## src/rtl/fetch_stage_pkg.sv

```systemverilog
`default_nettype none
// ============================================================================
// Package  : fetch_stage_pkg
// Brief    : Shared fetch-stage constants, FSM encoding and FIFO entry type
// Revision : 1.0
// ============================================================================
package fetch_stage_pkg;

  localparam logic [31:0] DEFAULT_RESET_PC  = 32'h0000_0000;
  localparam logic [31:0] DEFAULT_NOP_INSTR = 32'h0000_0013;

  typedef enum logic [1:0] {
    FS_IDLE  = 2'd0,
    FS_RUN   = 2'd1,
    FS_DRAIN = 2'd2
  } fetch_state_e;

  typedef struct packed {
    logic [31:0] pc;
    logic [31:0] instr;
  } fetch_entry_t;

  function automatic logic [31:0] word_align(input logic [31:0] addr);
    return {addr[31:2], 2'b00};
  endfunction

endpackage
`default_nettype wire

```

## src/rtl/fetch_stage_fifo.sv

```systemverilog
`default_nettype none
// ============================================================================
// Module   : fetch_fifo
// Brief    : Synchronous prefetch FIFO with flush; DEPTH must be a power of 2
// Revision : 1.0
// ============================================================================
module fetch_fifo #(
  parameter int WIDTH = 64,
  parameter int DEPTH = 2
) (
  input  logic                     clk,
  input  logic                     rst,
  input  logic                     flush,
  input  logic                     push,
  input  logic [WIDTH-1:0]         push_data,
  input  logic                     pop,
  output logic [WIDTH-1:0]         pop_data,
  output logic                     empty,
  output logic                     full,
  output logic [$clog2(DEPTH):0]   count
);

  localparam int AW = $clog2(DEPTH);
  localparam logic [AW:0] C_FULL = (AW+1)'(DEPTH);

  logic [WIDTH-1:0] r_mem [DEPTH];
  logic [AW-1:0]    r_wr_ptr;
  logic [AW-1:0]    r_rd_ptr;
  logic [AW:0]      r_count;
  logic             w_do_push;
  logic             w_do_pop;

  assign w_do_push = push && !flush && (!full || pop);
  assign w_do_pop  = pop && !flush && !empty;

  // Pointers wrap naturally because DEPTH is a power of two
  always_ff @(posedge clk or negedge rst) begin
    if (!rst) begin
      r_wr_ptr <= '0;
      r_rd_ptr <= '0;
      r_count  <= '0;
    end else if (flush) begin
      r_wr_ptr <= '0;
      r_rd_ptr <= '0;
      r_count  <= '0;
    end else begin
      if (w_do_push) r_wr_ptr <= r_wr_ptr + 1'b1;
      if (w_do_pop)  r_rd_ptr <= r_rd_ptr + 1'b1;
      case ({w_do_push, w_do_pop})
        2'b10:   r_count <= r_count + 1'b1;
        2'b01:   r_count <= r_count - 1'b1;
        default: r_count <= r_count;
      endcase
    end
  end

  always_ff @(posedge clk) begin
    if (w_do_push) r_mem[r_wr_ptr] <= push_data;
  end

  assign pop_data = r_mem[r_rd_ptr];
  assign empty    = (r_count == '0);
  assign full     = (r_count == C_FULL);
  assign count    = r_count;

endmodule
`default_nettype wire

```

## src/rtl/fetch_stage.sv

```systemverilog
`default_nettype none
// ============================================================================
// Module   : fetch_stage
// Brief    : RV32I instruction fetch feeding IF/ID, with prefetch, stall, redirect
// Revision : 1.0
// ============================================================================
module fetch_stage
  import fetch_stage_pkg::*;
#(
  parameter logic [31:0] RESET_PC   = DEFAULT_RESET_PC,
  parameter int          FIFO_DEPTH = 2,
  parameter logic [31:0] NOP_INSTR  = DEFAULT_NOP_INSTR
) (
  input  logic        clk,
  input  logic        rst,
  input  logic        keep,
  input  logic        redirect,
  input  logic [31:0] redirect_pc,
  output logic        imem_req,
  output logic [31:0] imem_addr,
  input  logic        imem_ready,
  input  logic        imem_rvalid,
  input  logic [31:0] imem_rdata,
  output logic [31:0] PC_pype0,
  output logic [31:0] PCp4_pype0,
  output logic [31:0] Instraction_pype,
  output logic        nop
);

  localparam int CW = $clog2(FIFO_DEPTH) + 1;

  fetch_state_e  r_state;
  fetch_state_e  w_state_nxt;
  logic [31:0]   r_fetch_pc;
  logic [31:0]   r_resp_pc;
  logic [CW-1:0] r_outstanding;
  logic [CW-1:0] r_drop_cnt;
  logic [CW-1:0] w_fifo_count;
  logic [CW:0]   w_inflight;
  logic          w_fifo_empty;
  logic          w_fifo_full;
  logic          w_accept;
  logic          w_push;
  logic          w_pop;
  fetch_entry_t  w_push_entry;
  fetch_entry_t  w_head;

  // Requests in flight plus buffered words never exceed the FIFO size,
  // so every response always has a slot waiting for it.
  assign w_inflight = {1'b0, r_outstanding} + {1'b0, w_fifo_count};
  assign imem_req   = (r_state == FS_RUN) && !redirect && !w_fifo_full &&
                      (w_inflight < (CW+1)'(FIFO_DEPTH));
  assign imem_addr  = r_fetch_pc;
  assign w_accept   = imem_req && imem_ready;
  assign w_push     = imem_rvalid && (r_state == FS_RUN) && !redirect;
  assign w_pop      = !redirect && !keep && !w_fifo_empty;

  assign w_push_entry = '{pc: r_resp_pc, instr: imem_rdata};

  fetch_fifo #(
    .WIDTH ($bits(fetch_entry_t)),
    .DEPTH (FIFO_DEPTH)
  ) u_fifo (
    .clk       (clk),
    .rst       (rst),
    .flush     (redirect),
    .push      (w_push),
    .push_data (w_push_entry),
    .pop       (w_pop),
    .pop_data  (w_head),
    .empty     (w_fifo_empty),
    .full      (w_fifo_full),
    .count     (w_fifo_count)
  );

  always_comb begin
    w_state_nxt = r_state;
    if (redirect) begin
      w_state_nxt = FS_DRAIN;
    end else begin
      case (r_state)
        FS_IDLE:  w_state_nxt = FS_RUN;
        FS_RUN:   w_state_nxt = FS_RUN;
        FS_DRAIN: if (r_drop_cnt == '0) w_state_nxt = FS_RUN;
        default:  w_state_nxt = FS_IDLE;
      endcase
    end
  end

  always_ff @(posedge clk or negedge rst) begin
    if (!rst) begin
      r_state          <= FS_IDLE;
      r_fetch_pc       <= RESET_PC;
      r_resp_pc        <= RESET_PC;
      r_outstanding    <= '0;
      r_drop_cnt       <= '0;
      PC_pype0         <= '0;
      PCp4_pype0       <= '0;
      Instraction_pype <= NOP_INSTR;
      nop              <= 1'b1;
    end else begin
      r_state <= w_state_nxt;

      case ({w_accept, imem_rvalid})
        2'b10:   r_outstanding <= r_outstanding + 1'b1;
        2'b01:   r_outstanding <= r_outstanding - 1'b1;
        default: r_outstanding <= r_outstanding;
      endcase

      // Everything still in flight at a redirect belongs to the old path
      if (redirect) begin
        r_fetch_pc <= word_align(redirect_pc);
        r_resp_pc  <= word_align(redirect_pc);
        r_drop_cnt <= r_outstanding - CW'(imem_rvalid);
      end else begin
        if (w_accept) r_fetch_pc <= r_fetch_pc + 32'd4;
        if (w_push)   r_resp_pc  <= r_resp_pc + 32'd4;
        if ((r_state == FS_DRAIN) && imem_rvalid && (r_drop_cnt != '0))
          r_drop_cnt <= r_drop_cnt - 1'b1;
      end

      if (w_pop) begin
        PC_pype0         <= w_head.pc;
        PCp4_pype0       <= w_head.pc + 32'd4;
        Instraction_pype <= w_head.instr;
        nop              <= 1'b0;
      end else if (redirect || !keep) begin
        PC_pype0         <= '0;
        PCp4_pype0       <= '0;
        Instraction_pype <= NOP_INSTR;
        nop              <= 1'b1;
      end
    end
  end

endmodule
`default_nettype wire

```

## config.mk

```make
export PLATFORM = ihp-sg13g2
export DESIGN_NAME = fetch_stage
export DESIGN_NICKNAME = d
export VERILOG_FILES = /design/src/rtl/fetch_stage_pkg.sv /design/src/rtl/fetch_stage_fifo.sv /design/src/rtl/fetch_stage.sv
export SDC_FILE = /design/constraint.sdc
export NUM_CORES = 1
export LEC_CHECK = 0
export ABC_AREA = 0
export BUFFER_PORTS_ARGS = -buffer_cell sg13g2_buf_2
export CORE_MARGIN = 22
export CORE_UTILIZATION = 40
export DETAILED_ROUTE_END_ITERATION = 16
export PLACE_DENSITY_LB_ADDON = 0.15
export SLEW_MARGIN = 15
export SYNTH_ARGS = -nofsm -noshare
export SYNTH_HDL_FRONTEND = slang
export SYNTH_HIERARCHICAL = 1
export SYNTH_SLANG_ARGS = --single-unit
export TNS_END_PERCENT = 100
```

## constraint.sdc

```tcl
create_clock -name clk -period 3.7 [get_ports clk]
set_input_delay 0.37 -clock clk [delete_from_list [all_inputs] [get_ports clk]]
set_output_delay 0.37 -clock clk [all_outputs]
set_load 0.01 [all_outputs]
```

# Word level (Yosys, flattened, before mapping)
# Memory sizes are Yosys's and may differ from the RTL's.
# Cells that the tools add are included.
# Widths: inputs -> output; s select.
[word_totals]
ff_bits = 171
ramBits = 128
out_inout_bits = 130
n_memories = 1
[mem_list]
columns = ["memory", "words", "width", "read_ports", "rd_ports_with_merged_regs", "wr", "line_no", "text"]
rows = [
  ["u_fifo.r_mem", 2, 64, 1, 0, 1, "fetch_stage_fifo.sv:26", "logic [WIDTH-1:0] r_mem [DEPTH];"],
]
[classes]
add_sub_neg = 12
magnitude_cmp = 1
n_eq_ne = 8
muxes = 25
reduce_logical = 33
[op_table]
columns = ["op", "count"]
rows = [
  ["$mux 32", 9],
  ["$add 32x3->32 const B", 3],
  ["$reduce_bool 2->1", 8],
  ["$logic_and 1x1->1", 14],
  ["$pmux 2 s2", 3],
  ["$mux 2", 5],
  ["$eq 2x2->1 const B", 4],
  ["$mux 1", 8],
  ["$eq 2x1->1 const B", 3],
  ["$logic_not 2->1", 3],
  ["$sub 2x1->2 const B", 3],
  ["$add 2x1->2 const B", 2],
  ["$logic_not 1->1", 4],
  ["$add 2x2->3", 1],
  ["$lt 3x2->1 const B", 1],
  ["$ne 3x3->1 const B", 1],
  ["$reduce_bool 3->1", 1],
  ["$add 1x1->1 const B", 2],
  ["$logic_or 1x1->1", 2],
  ["$reduce_or 2->1", 1],
  ["$sub 2x1->2", 1],
]

# Logic depth before layout (Yosys ltp)
# Gate-level depths: netlist of run 1.
[depth]
depth_word = 8
ltp_mapped = 12
mapped_depth_nobuf = 7

# Cells and area by module
# The synthesis of run 1 kept the hierarchy.
[modules_own_cells]
columns = ["mod", "instances", "cells_per_inst", "area_per_inst_um2", "seq_area_each_um2"]
rows = [
  ["fetch_stage", 1, 800, 14129.3, 7887.2],
  ["fetch_fifo", 1, 369, 10810.2, 6466.5],
]

# Worst setup path before layout of run 1
# No wires, ideal clock.
[synth_timing]
path_type = "input to register"
startpoint = "input redirect"
endpoint = "memory u_fifo.r_mem[0][56]"
setup_ns = 0.122
arrival_time_ns = 1.786
t_required_ns = 3.578
slack_ns = 1.792
path_stages = 11
n_path_buf = 6
path_cell_list = "buf_1 or3_1 buf_2 inv_1 buf_2 buf_1 o21ai_1 nor3_2 buf_8 buf_16 mux2_1"
[synth_between]
elab_chain_len = 7
[synth_lines]
columns = ["element", "line_no", "text"]
rows = [
  ["from (decl)", "fetch_stage.sv:17", "input logic redirect,"],
  ["$logic_not 1->1", "fetch_stage.sv:56", "assign w_pop = !redirect && !keep && !w_fifo_empty;"],
  ["$logic_and 1x1->1 (2 in a row)", "fetch_stage.sv:56", ""],
  ["net w_pop", "fetch_stage.sv:44", "logic w_pop;"],
  ["$logic_or 1x1->1", "fetch_stage_fifo.sv:33", "assign w_do_push = push && !flush && (!full || pop);"],
  ["$logic_and 1x1->1", "fetch_stage_fifo.sv:33", ""],
  ["$mux 1", "fetch_stage_fifo.sv:58", "if (w_do_push) r_mem[r_wr_ptr] <= push_data;"],
  ["$mux 1 (not written as such)", "fetch_stage_fifo.sv:58", ""],
  ["to (decl)", "fetch_stage_fifo.sv:26", ""],
]
# The timed path passes the listed nets, and every way through them passes these cells.

==> key figures, run 1 <==
Clocking
  – CTS root buf: buf_8
  – Clk Latency, worst-skew pair: 0.31 ns
  – Sink Count: 293
  – Postcts setup bufs: 0
  – Post-CTS sizing: 0
  – CTS max path bufs: 3
  – CTS tree: built
  – Worst-path clk slew: 0.03 ns
  – CTS buffer count: 46
  – H-tree Lvls: 3
  – Post-CTS Hold Fix Bufs: 0

Timing
  – Setup TNS: 0 ns
  – Final min period: 2.373 ns
  – Skew final: 0.008694 ns
  – Setup violators final: 0
  – Final hold vios: 0
  – Fmax: 421.4 MHz
  – Actual slew at the worst max-slew pin: 0.4542 ns
  – RSZ-0062 raised after global routing: no
  – Relative slew slack: 0.8189
  – Fin Hold WS: 0.2382 ns
  – Max-fanout violation count: 0
  – Fin crit share: 0.6413
  – Slew Viols, Final: 0

Detailed routing
  – Antenna viol nets, final: 0
  – Via/cell ratio: 5.770
  – Avg WL per Cell: 30.17 µm
  – Drt total wl: 47,670 µm
  – WL Metal2: 23,380 µm
  – Metal4 WL: 326 µm
  – Metal3 wire len: 23,970 µm
  – DR vias: 9,116
  – Initial DRT Pass Iterations: 4
  – Residual DRC: 0
  – Initial DRC Count: 280

GRT
  – Total GRT Usage: 0.07138
  – Number of global-route vias before repair: 10,073
  – Global-route wire length before repair: 71,240 µm
  – Overflow after GRT: 0
  – Antenna violations before repair: 0
  – Largest net degree at the start of global routing: 9

Die
  – Chip height: 293.7 µm
  – Die area: 86,270 µm²
  – Num rows: 65
  – CORE AREA: 61,330 µm²
  – Ports: 200
  – Initial Utilization: 0.4067
  – Chip Width: 293.7 µm
  – Tapcells: 0

Placed design
  – Placer Congestion: 0.5364
  – Dpl cell area: 27,340 µm²
  – HPWL Detailed: 37,790 µm
  – Input/output buffers: 195
  – Placed cell count: 1,530

Finish
  – Final non-filler cell total: 1,580
  – Multi-input gate area: 8900 µm²
  – Fill cells: 3,523
  – Area Overhead vs Synth: 17.84%
  – Design area: 29,390 µm²
  – Most frequent cells in the layout: 293 x dfrbpq_1, 213 x mux2_1, 195 x buf_2
  – Diodes inserted: 0
  – Fraction of layout instances using a drive strength above 1: 0.1595
  – Layout Nets: 1,648
  – Commonest non-fill, non-tap cell in the layout: dfrbpq_1
  – Sequential Area: 14,350 µm²

Worst setup path
  – CP top delay family: simple AND/OR/NAND/NOR gates
  – Crit path kind: flip-flop to flip-flop
  – Worst Path Max Fanout: 8
  – Worst Path Required: 3.88 ns
  – Max stage delay cell, worst path: nand4_1
  – Endpoint class of the critical path: flip-flop
  – Cell chain of the critical path: buf_1 > mux2_1 > nand3_1 > nor4_2 > nand4_1 > nor3_1 > xnor2_1 > o21ai_1
  – Startpoint types: flip-flop
  – Worst path bufs/invs: 1
  – CP arrival: 2.56 ns
  – Max incr delay on CP: 0.39 ns

Synthesis
  – Register area share after synthesis: 0.5755
  – Post-synthesis instance total: 1,169
  – Yosys cell types: 37
  – Avg Cell Area, Syn: 21.34 µm²
  – #FFs+latches synth: 293
  – Netlist Area Pre-Place: 24,940 µm²
  – Top FF cell, synth: dfrbpq_1
  – Syn. warnings: 4

Power
  – VDD IR max: 0.003932 V
  – P_leak: 2166 nW
  – Pwr dens: 287.4 nW/µm²

Run
  – Max-Cap Viols: 0

Status
  – Outcome: complete, no violations

Worst hold path
  – Worst Hold Class: input port to flip-flop
-- state kept, by name, indices dropped and copies added, names as in the netlist, 2 cells and up --
signal / count
r_outstanding: 2
imem_addr: 30
u_fifo/count: 2
r_state: 2
r_resp_pc: 30
PCp4_pype0: 30
u_fifo/r_mem: 128
Instraction_pype: 32
r_drop_cnt: 2
PC_pype0: 32
-- through the flow --
stage               setup WS, ns  power, mW  utilization
finish                     1.327      8.449       0.4793
floorplan                  1.792      5.543            -
CTS                        1.299      8.494       0.4793
detailed placement         1.250      5.803       0.4459
global placement           1.272      5.790       0.4459
global route               1.138      8.703       0.4793
-- logic make-up (layout without fill, tap and decap cells) --
kind of cell	Yosys count	count (layout)	synth area share
compound gates	156	156	0.06383
mux	213	213	0.1550
xor+xnor	70	70	0.04074
other cells	2	134	0.0005820
simple gates	258	258	0.09720
flops	293	293	0.5755
buf+inv	177	456	0.06715
-- power by group --
| group | switching [mW] | internal [mW] |
|---|---|---|
| sequential | 0.160 | 4.80 |
| clock | 0.928 | 1.76 |
| combinational | 0.378 | 0.422 |
| total | 1.47 | 6.98 |
-- worst reg2reg max path: stages (launching register included) --
cell and delay, ns:
dfrbpq_1 0.29, buf_1 0.29, mux2_1 0.25, nand3_1 0.30, nor4_2 0.32, nand4_1 0.39, nor3_1 0.21, xnor2_1 0.13
o21ai_1 0.07
-- final cells by class --
cell class / count / area share
flip-flops and latches: 293 / 0.4883
repair buffers: 305 / 0.08735
multi-input cells: 697 / 0.3028
tie cells: 134 / 0.03309
clock buffers: 50 / 0.06975
inverters: 101 / 0.01870
-- routing by layer --
layer   track usage  up-vias  part of all wire
Metal5            0        -                 0
Metal4            0        0            0.0068
Metal3       0.1294       66              0.50
Metal2       0.1586     4068              0.49
Metal1            -     4982                 -
-- final timing paths --
kind                            slack, ns           startpoint                  end  cells past startpoint
worst max-delay path                 1.33      u_fifo/r_rd_ptr       PCp4_pype0[31]                      8
worst min-delay path                 0.24             redirect      u_fifo/r_rd_ptr                      2
worst max register to register       1.33      u_fifo/r_rd_ptr       PCp4_pype0[31]                      8
worst min register to register       0.28  Instraction_pype[1]  Instraction_pype[1]                      2
max in group asynchronous            2.40                  rst        imem_addr[10]                      5
min in group asynchronous            0.33                  rst         PC_pype0[22]                      1
-- Yosys cell counts (12+ instances only) --
cell,count,area [µm²]
dfrbpq_1,293,14350
mux2_1,213,3865
inv_1,101,549.8
a22oi_1,81,878.7
nand2_1,74,537.1
o21ai_1,58,526.2
buf_1,45,326.6
xnor2_1,45,653.2
nand3_1,37,335.7
nand4_1,27,293.9
xor2_1,25,362.9
nor2_1,20,145.2
and2_1,18,163.3
nor2b_1,15,136.1
nor3_1,13,117.9
buf_16,12,544.3
Note: power is estimated with default switching activity, not from simulation.
==> run 2, diff against run 1 <==
clock period = 1.9 ns   (was 3.7 ns; I/O delays follow)
==> run 2 against run 1 <==
  * Total power up 95%
  * Non-clock buffer count grew 44
  * Register-to-register slack worse by 1.1 ns
  * Global-route usage is 0.11 points higher
  * Cell count is 2.8% higher
  * Sequential power up 95%
  * Critical path type unchanged
  * Largest cell class unchanged
==> key figures, run 2 (synthesis gave the netlist of run 1 again) <==
Clocking
  – CTS root buf: buf_8
  – Sink Count: 293
  – H-tree Lvls: 3
  – Worst-path clk slew: 0.03 ns
  – CTS max path bufs: 3
  – Clk Latency, worst-skew pair: 0.31 ns
  – CTS buffer count: 46
  – Post-CTS sizing: 0
  – CTS tree: built
  – Postcts setup bufs: 0
  – Post-CTS Hold Fix Bufs: 0

Finish
  – Design area: 29,800 µm²
  – Fraction of layout instances using a drive strength above 1: 0.1663
  – Fill cells: 3,468
  – Area Overhead vs Synth: 19.47%
  – Top reg by flops: u_fifo/r_mem
  – Max reg flops: 128
  – Commonest non-fill, non-tap cell in the layout: dfrbpq_1
  – Biggest regs: u_fifo/r_mem: 128 flops, Instraction_pype: 32 flops, PC_pype0: 32 flops
  – Diodes inserted: 0
  – Layout Nets: 1,692
  – Layout Utilization: 0.4859
  – Most frequent cells in the layout: 292 x dfrbpq_1, 213 x mux2_1, 207 x buf_2

Timing
  – RSZ-0062 raised after global routing: no
  – Relative slew slack: 0.8590
  – Actual slew at the worst max-slew pin: 0.3535 ns
  – Skew final: 0.009823 ns
  – Fin crit share: 0.9032
  – Fmax: 582.7 MHz
  – Setup violators final: 0
  – Final hold vios: 0
  – Final min period: 1.716 ns
  – Slew Viols, Final: 0
  – Max-fanout violation count: 0
  – Setup TNS: 0 ns
  – Fin Hold WS: 0.07070 ns

Power
  – Pint: 13.63 mW
  – Sw Ratio: 0.1742
  – Total Power: 16.51 mW
  – Clock network fraction of total power: 0.318
  – VDD IR max: 0.01180 V
  – Part of the power in combinational logic: 0.098
  – P_leak: 2150 nW
  – Pwr dens: 554.1 nW/µm²
  – Net Sw Power: 2.875 mW
  – Seq pwr share: 0.585

Worst hold path
  – Worst Hold Depth: 3
  – Worst Hold Class: input port to flip-flop

Detailed routing
  – Residual DRC: 0
  – Antenna viol nets, final: 0
  – DR vias: 9,384
  – Avg WL per Cell: 29.85 µm
  – Via/cell ratio: 5.778
  – Initial DRC Count: 339
  – Drt total wl: 48,470 µm
  – Initial DRT Pass Iterations: 4

GRT
  – Global-route wire length before repair: 72,530 µm
  – Antenna violations before repair: 0
  – Number of global-route vias before repair: 10,237
  – Largest net degree at the start of global routing: 9
  – Overflow after GRT: 0
  – Total GRT Usage: 0.07251

Placed design
  – Input/output buffers: 195
  – Placer Congestion: 0.5304
  – HPWL Detailed: 38,500 µm
  – Dpl cell area: 27,740 µm²

Worst setup path
  – Worst Path Required: 2.08 ns
  – Reg-to-reg slack, setup: 0.18 ns
  – Logic depth of the worst path, buffers included: 10
  – Worst reg2reg path depth: 10
  – Max stage delay cell, worst path: dfrbpq_2
  – Worst path bufs/invs: 3
  – Worst Path Max Fanout: 7
  – CP arrival: 1.90 ns
  – Crit path kind: flip-flop to flip-flop
  – Endpoint class of the critical path: flip-flop
  – Max incr delay on CP: 0.24 ns
  – Cell chain of the critical path: buf_4 > mux2_1 > nand2_1 > nor4_2 > buf_2 > nand4_1 > buf_1 > nor3_1 > xnor2_1 > o21ai_1
  – CP top delay family: simple AND/OR/NAND/NOR gates
  – Startpoint types: flip-flop

Die
  – Chip height: 293.7 µm
  – CORE AREA: 61,330 µm²
  – Ports: 200
  – Initial Utilization: 0.4067
  – Chip Width: 293.7 µm
  – Num rows: 65
  – Die area: 86,270 µm²
  – Tapcells: 0

Status
  – Outcome: complete, no violations

Run
  – Max-Cap Viols: 0
-- run 2: cell count changes in the layout (fill, tap and decap cells not counted) --
cell	delta
dfrbpq_2	+1
buf_4	+2
buf_8	+3
buf_1	+27
buf_2	+12
dfrbpq_1	-1
-- run 2: worst paths after layout --
kind / startpoint / to
worst max-delay path: u_fifo/r_rd_ptr / PCp4_pype0[31]
worst min-delay path: redirect_pc[18] / r_resp_pc[18]
worst max register to register: u_fifo/r_rd_ptr / PCp4_pype0[31]
worst min register to register: PCp4_pype0[30] / PCp4_pype0[30]
max in group asynchronous: rst / r_state[1]
min in group asynchronous: rst / PCp4_pype0[22]
-- run 2: power by group through the flow --
stage	clock (mW)	sequential (mW)	combinational, mW
finish	5.25	9.65	1.62
global route	5.54	9.72	1.80
CTS	5.31	9.66	1.64
detailed placement	0	9.73	1.63
global placement	0	9.72	1.61
floorplan	0	9.62	1.17
-- run 2: routing by layer --
layer   routed length, µm  up-vias  global-route usage
Metal1                  -     5070                   -
Metal2              23890     4242              0.1625
Metal3              24250       72              0.1304
Metal4                328        0                   0
Metal5                  0        -                   0
-- run 2: area by class of cell --
cell class / instances / area (µm²) / share of cell area
repair buffers: 349 / 2972 / 0.09973
inverters: 101 / 549.8 / 0.01845
multi-input cells: 697 / 8900 / 0.2986
tie cells: 134 / 972.5 / 0.03264
clock buffers: 50 / 2050 / 0.06880
flip-flops and latches: 293 / 14360 / 0.4817
-- run 2: tightest hold or removal path, stage by stage --
cell and delay (ns):
buf_2 0.07, nand2_1 0.04, o21ai_1 0.04
-- run 2: per-stage QoR --
stage	cells	setup WS [ns]
floorplan	1301	0.1180
global placement	1574	0.1177
detailed placement	1574	0.07361
CTS	1624	0.09058
global route	1624	0.04099
finish	1624	0.1838
==> run 3, diff against run 2 <==
ABC_AREA = 1   (was 0)
clock period = 1.65 ns   (was 1.9 ns; I/O delays follow)
==> run 3 against run 2 <==
  * The flow now finishes with violations (setup timing)
  * Sequential power increased by 21%
  * Clock power increased by 15%
  * Global-route usage increased by 0.53 points
  * Synthesized cell count increased by 32%
  * Utilization increased by 1.9 points
  * Setup slack got worse by 0.85 ns
  * Die area increased by 3.3%
  * Largest cell class unchanged
  * Largest power group unchanged
==> key figures, run 3 <==
Placed design
  – Pre-CTS setup slack: -0.8622 ns
  – Placer Congestion: 0.5447
  – HPWL Detailed: 41,820 µm
  – Input/output buffers: 195

Timing
  – Skew final: 0.006004 ns
  – Slew Viols, Final: 0
  – Relative slew slack: 0.8946
  – Fmax: 431.4 MHz
  – Final min period: 2.318 ns
  – Setup violators final: 42
  – Max-fanout violation count: 0
  – Post-route setup slack: -0.6680 ns
  – RSZ-0062 raised after global routing: yes
  – Setup TNS: -16.69 ns
  – Final hold vios: 0
  – Fin crit share: 1.405
  – Actual slew at the worst max-slew pin: 0.2643 ns

Detailed routing
  – Via/cell ratio: 5.386
  – Metal4 WL: 574 µm
  – Initial DRT Pass Iterations: 4
  – Antenna viol nets, final: 0
  – Metal3 wire len: 26,130 µm
  – WL Metal2: 26,570 µm
  – DR vias: 11,898
  – Avg WL per Cell: 24.12 µm
  – Initial DRC Count: 458
  – Drt total wl: 53,280 µm
  – Residual DRC: 0

Worst setup path
  – CP arrival: 2.51 ns
  – CP top delay family: simple AND/OR/NAND/NOR gates
  – Crit path kind: flip-flop to flip-flop
  – Worst Path Max Fanout: 6
  – Startpoint types: flip-flop
  – Cell chain of the critical path: buf_4 > mux2_1 > inv_1 > nor2_2 > nand3_1 > nor2_2 > nand3_1 > nor2_2 > nand3_1 > nor2_2 > nand3_1 > nor2_2 > nand2_2 > nor2_2 > inv_2 > nor2_2 > nand4_1 > nor2_2 > nand2_2 > inv_4 > nand3_1 > nand2b_1 > nand3_1
  – Worst Path Required: 1.84 ns
  – Max incr delay on CP: 0.22 ns
  – Worst reg2reg path depth: 23
  – Reg-to-reg slack, setup: -0.67 ns
  – CP dominant cell by count: nor2_2
  – Worst path bufs/invs: 4
  – Endpoint class of the critical path: flip-flop
  – Max stage delay cell, worst path: dfrbpq_2
  – Crit Reg-Reg Startpoint: u_fifo/r_rd_ptr
  – RR Endpoint: PCp4_pype0[30]

Synthesis
  – #FFs+latches synth: 293
  – Register area share after synthesis: 0.5540
  – Avg Cell Area, Syn: 16.75 µm²
  – Largest family of logic cells by synthesized area: simple AND/OR/NAND/NOR gates
  – Post-synthesis instance total: 1,547
  – Simple-gate share of the synthesized area: 0.1602
  – Most instantiated cells after synthesis: 293 x dfrbpq_1, 274 x nand2_1, 264 x o21ai_1, 231 x inv_1, 72 x nand3_1
  – Top-area cell type share of the netlist area: 0.5540
  – XOR/XNOR Fraction of Synth Area: 0.01120
  – Netlist Area Pre-Place: 25,910 µm²
  – Syn. warnings: 4
  – Cell taking the most area after synthesis: dfrbpq_1
  – Ranking of synthesized cells by area: dfrbpq_1 55%, o21ai_1 9.2%, nand2_1 7.7%
  – Most frequent cell after synthesis: dfrbpq_1
  – Yosys cell types: 33
  – Compound-Gate Fraction of Synth Area: 0.1268
  – Top FF cell, synth: dfrbpq_1
  – Mux share of post-synthesis cell area: 0.04482

Die
  – Initial Utilization: 0.4022
  – Ports: 200
  – Tapcells: 0
  – CORE AREA: 64,430 µm²
  – Chip Width: 298.5 µm
  – Chip height: 298.5 µm
  – Die area: 89,110 µm²
  – Num rows: 67

Status
  – Outcome: finished, violations left
  – Failing checks: setup timing

Clocking
  – Clk Latency, worst-skew pair: 0.31 ns
  – H-tree Lvls: 3
  – CTS tree: built
  – CTS root buf: buf_8
  – CTS buffer count: 46
  – CTS max path bufs: 3
  – Sink Count: 293
  – Worst-path clk slew: 0.03 ns

GRT
  – Antenna violations before repair: 0
  – Total GRT Usage: 0.07781
  – Number of global-route vias before repair: 12,608
  – Overflow after GRT: 0
  – Largest net degree at the start of global routing: 9
  – Global-route wire length before repair: 82,730 µm

Finish
  – Layout Utilization: 0.5051
  – Sequential Area: 14,360 µm²
  – Layout Nets: 2,277
  – Fill cells: 3,809
  – Biggest regs: u_fifo/r_mem: 128 flops, Instraction_pype: 32 flops, PC_pype0: 32 flops
  – Diodes inserted: 0
  – Multi-input gate area: 9099 µm²
  – Top reg by flops: u_fifo/r_mem
  – Max reg flops: 128
  – Area Overhead vs Synth: 25.60%
  – Fraction of layout instances using a drive strength above 1: 0.1965
  – Commonest non-fill, non-tap cell in the layout: buf_1
  – Most frequent cells in the layout: 311 x buf_1, 287 x dfrbpq_1, 264 x o21ai_1

Power
  – Pwr dens: 631.2 nW/µm²
  – P_leak: 2160 nW
  – Total Power: 20.54 mW
  – VDD IR max: 0.009467 V

Worst hold path
  – Hold Path End: u_fifo/r_mem[0][28]
  – Hold Startpoint: imem_rdata[28]
  – Worst Hold Class: input port to flip-flop
  – Worst Hold Depth: 3

Run
  – Max-Cap Viols: 0
## run 3: layer usage
| metal | share of wire | up-vias | GRT usage |
|---|---|---|---|
| Metal5 | 0.00023 | - | 0 |
| Metal3 | 0.49 | 108 | 0.1386 |
| Metal4 | 0.011 | 2 | 0 |
| Metal2 | 0.50 | 5335 | 0.1759 |
| Metal1 | - | 6453 | - |
## run 3: worst reg2reg max path, stage by stage (launching register included)
cell	delay (ns)
dfrbpq_2	0.22
buf_4	0.13
mux2_1	0.10
inv_1	0.05
nor2_2	0.06
nand3_1	0.11
nor2_2	0.08
nand3_1	0.11
nor2_2	0.08
nand3_1	0.12
nor2_2	0.08
nand3_1	0.12
nor2_2	0.10
nand2_2	0.07
nor2_2	0.08
inv_2	0.04
nor2_2	0.06
nand4_1	0.15
nor2_2	0.10
nand2_2	0.09
inv_4	0.05
nand3_1	0.09
nand2b_1	0.06
nand3_1	0.06
## run 3: repair_timing
| item | in CTS | in global routing |
|---|---|---|
| pin swaps | 30 | 20 |
| resized for setup | 31 | 40 |
| hold buffers | 0 | 0 |
| setup endpoints to repair | 54 | 103 |
| setup buffers | 56 | 48 |
| endpoints found under the hold margin | 0 | 0 |
## run 3: area by class of cell
type | instances | share of cell area
clock buffers | 50 | 0.06300
inverters | 232 | 0.03969
multi-input cells | 935 | 0.2796
flip-flops and latches | 293 | 0.4414
tie cells | 132 | 0.02944
repair buffers | 567 | 0.1469
## run 3: worst max path at each step
stage / from / slack (ns) / end / cells after the start
2_1_floorplan: u_fifo/r_rd_ptr / -1.01 / PCp4_pype0[30] / 25
3_3_place_gp: u_fifo/r_rd_ptr / -0.78 / PCp4_pype0[29] / 24
3_5_place_dp: u_fifo/r_rd_ptr / -0.86 / PCp4_pype0[29] / 23
4_1_cts: u_fifo/r_rd_ptr / -0.66 / PCp4_pype0[27] / 22
5_1_grt: u_fifo/r_rd_ptr / -0.96 / PCp4_pype0[31] / 20
6_report: u_fifo/r_rd_ptr / -0.67 / PCp4_pype0[30] / 23
## run 3: metrics by stage
stage                     cells  hold slack, ns  cell area [µm²]
after floorplan            1677          0.2475            27000
after CTS                  2215         0.01705            32430
final                      2209         0.05153            32540
after detailed placement   2112          0.2624            29880
after global routing       2209        0.003233            32540
after global placement     2112          0.2578            29880
## run 3: cell families (layout without fill, tap and decap cells)
logic type / after synthesis / count (layout)
AO/OA/AOI/OAI: 352 / 352
XOR/XNOR: 20 / 20
buffers and inverters: 317 / 849
flip-flops: 293 / 293
multiplexers: 64 / 64
other: 2 / 132
AND/OR/NAND/NOR: 499 / 499
## run 3: power by group
group | internal [mW] | switching [mW] | total [mW]
combinational | 1.34 | 1.50 | 2.83
sequential | 11.2 | 0.495 | 11.7
clock | 3.95 | 2.10 | 6.05
total | 16.5 | 4.09 | 20.5
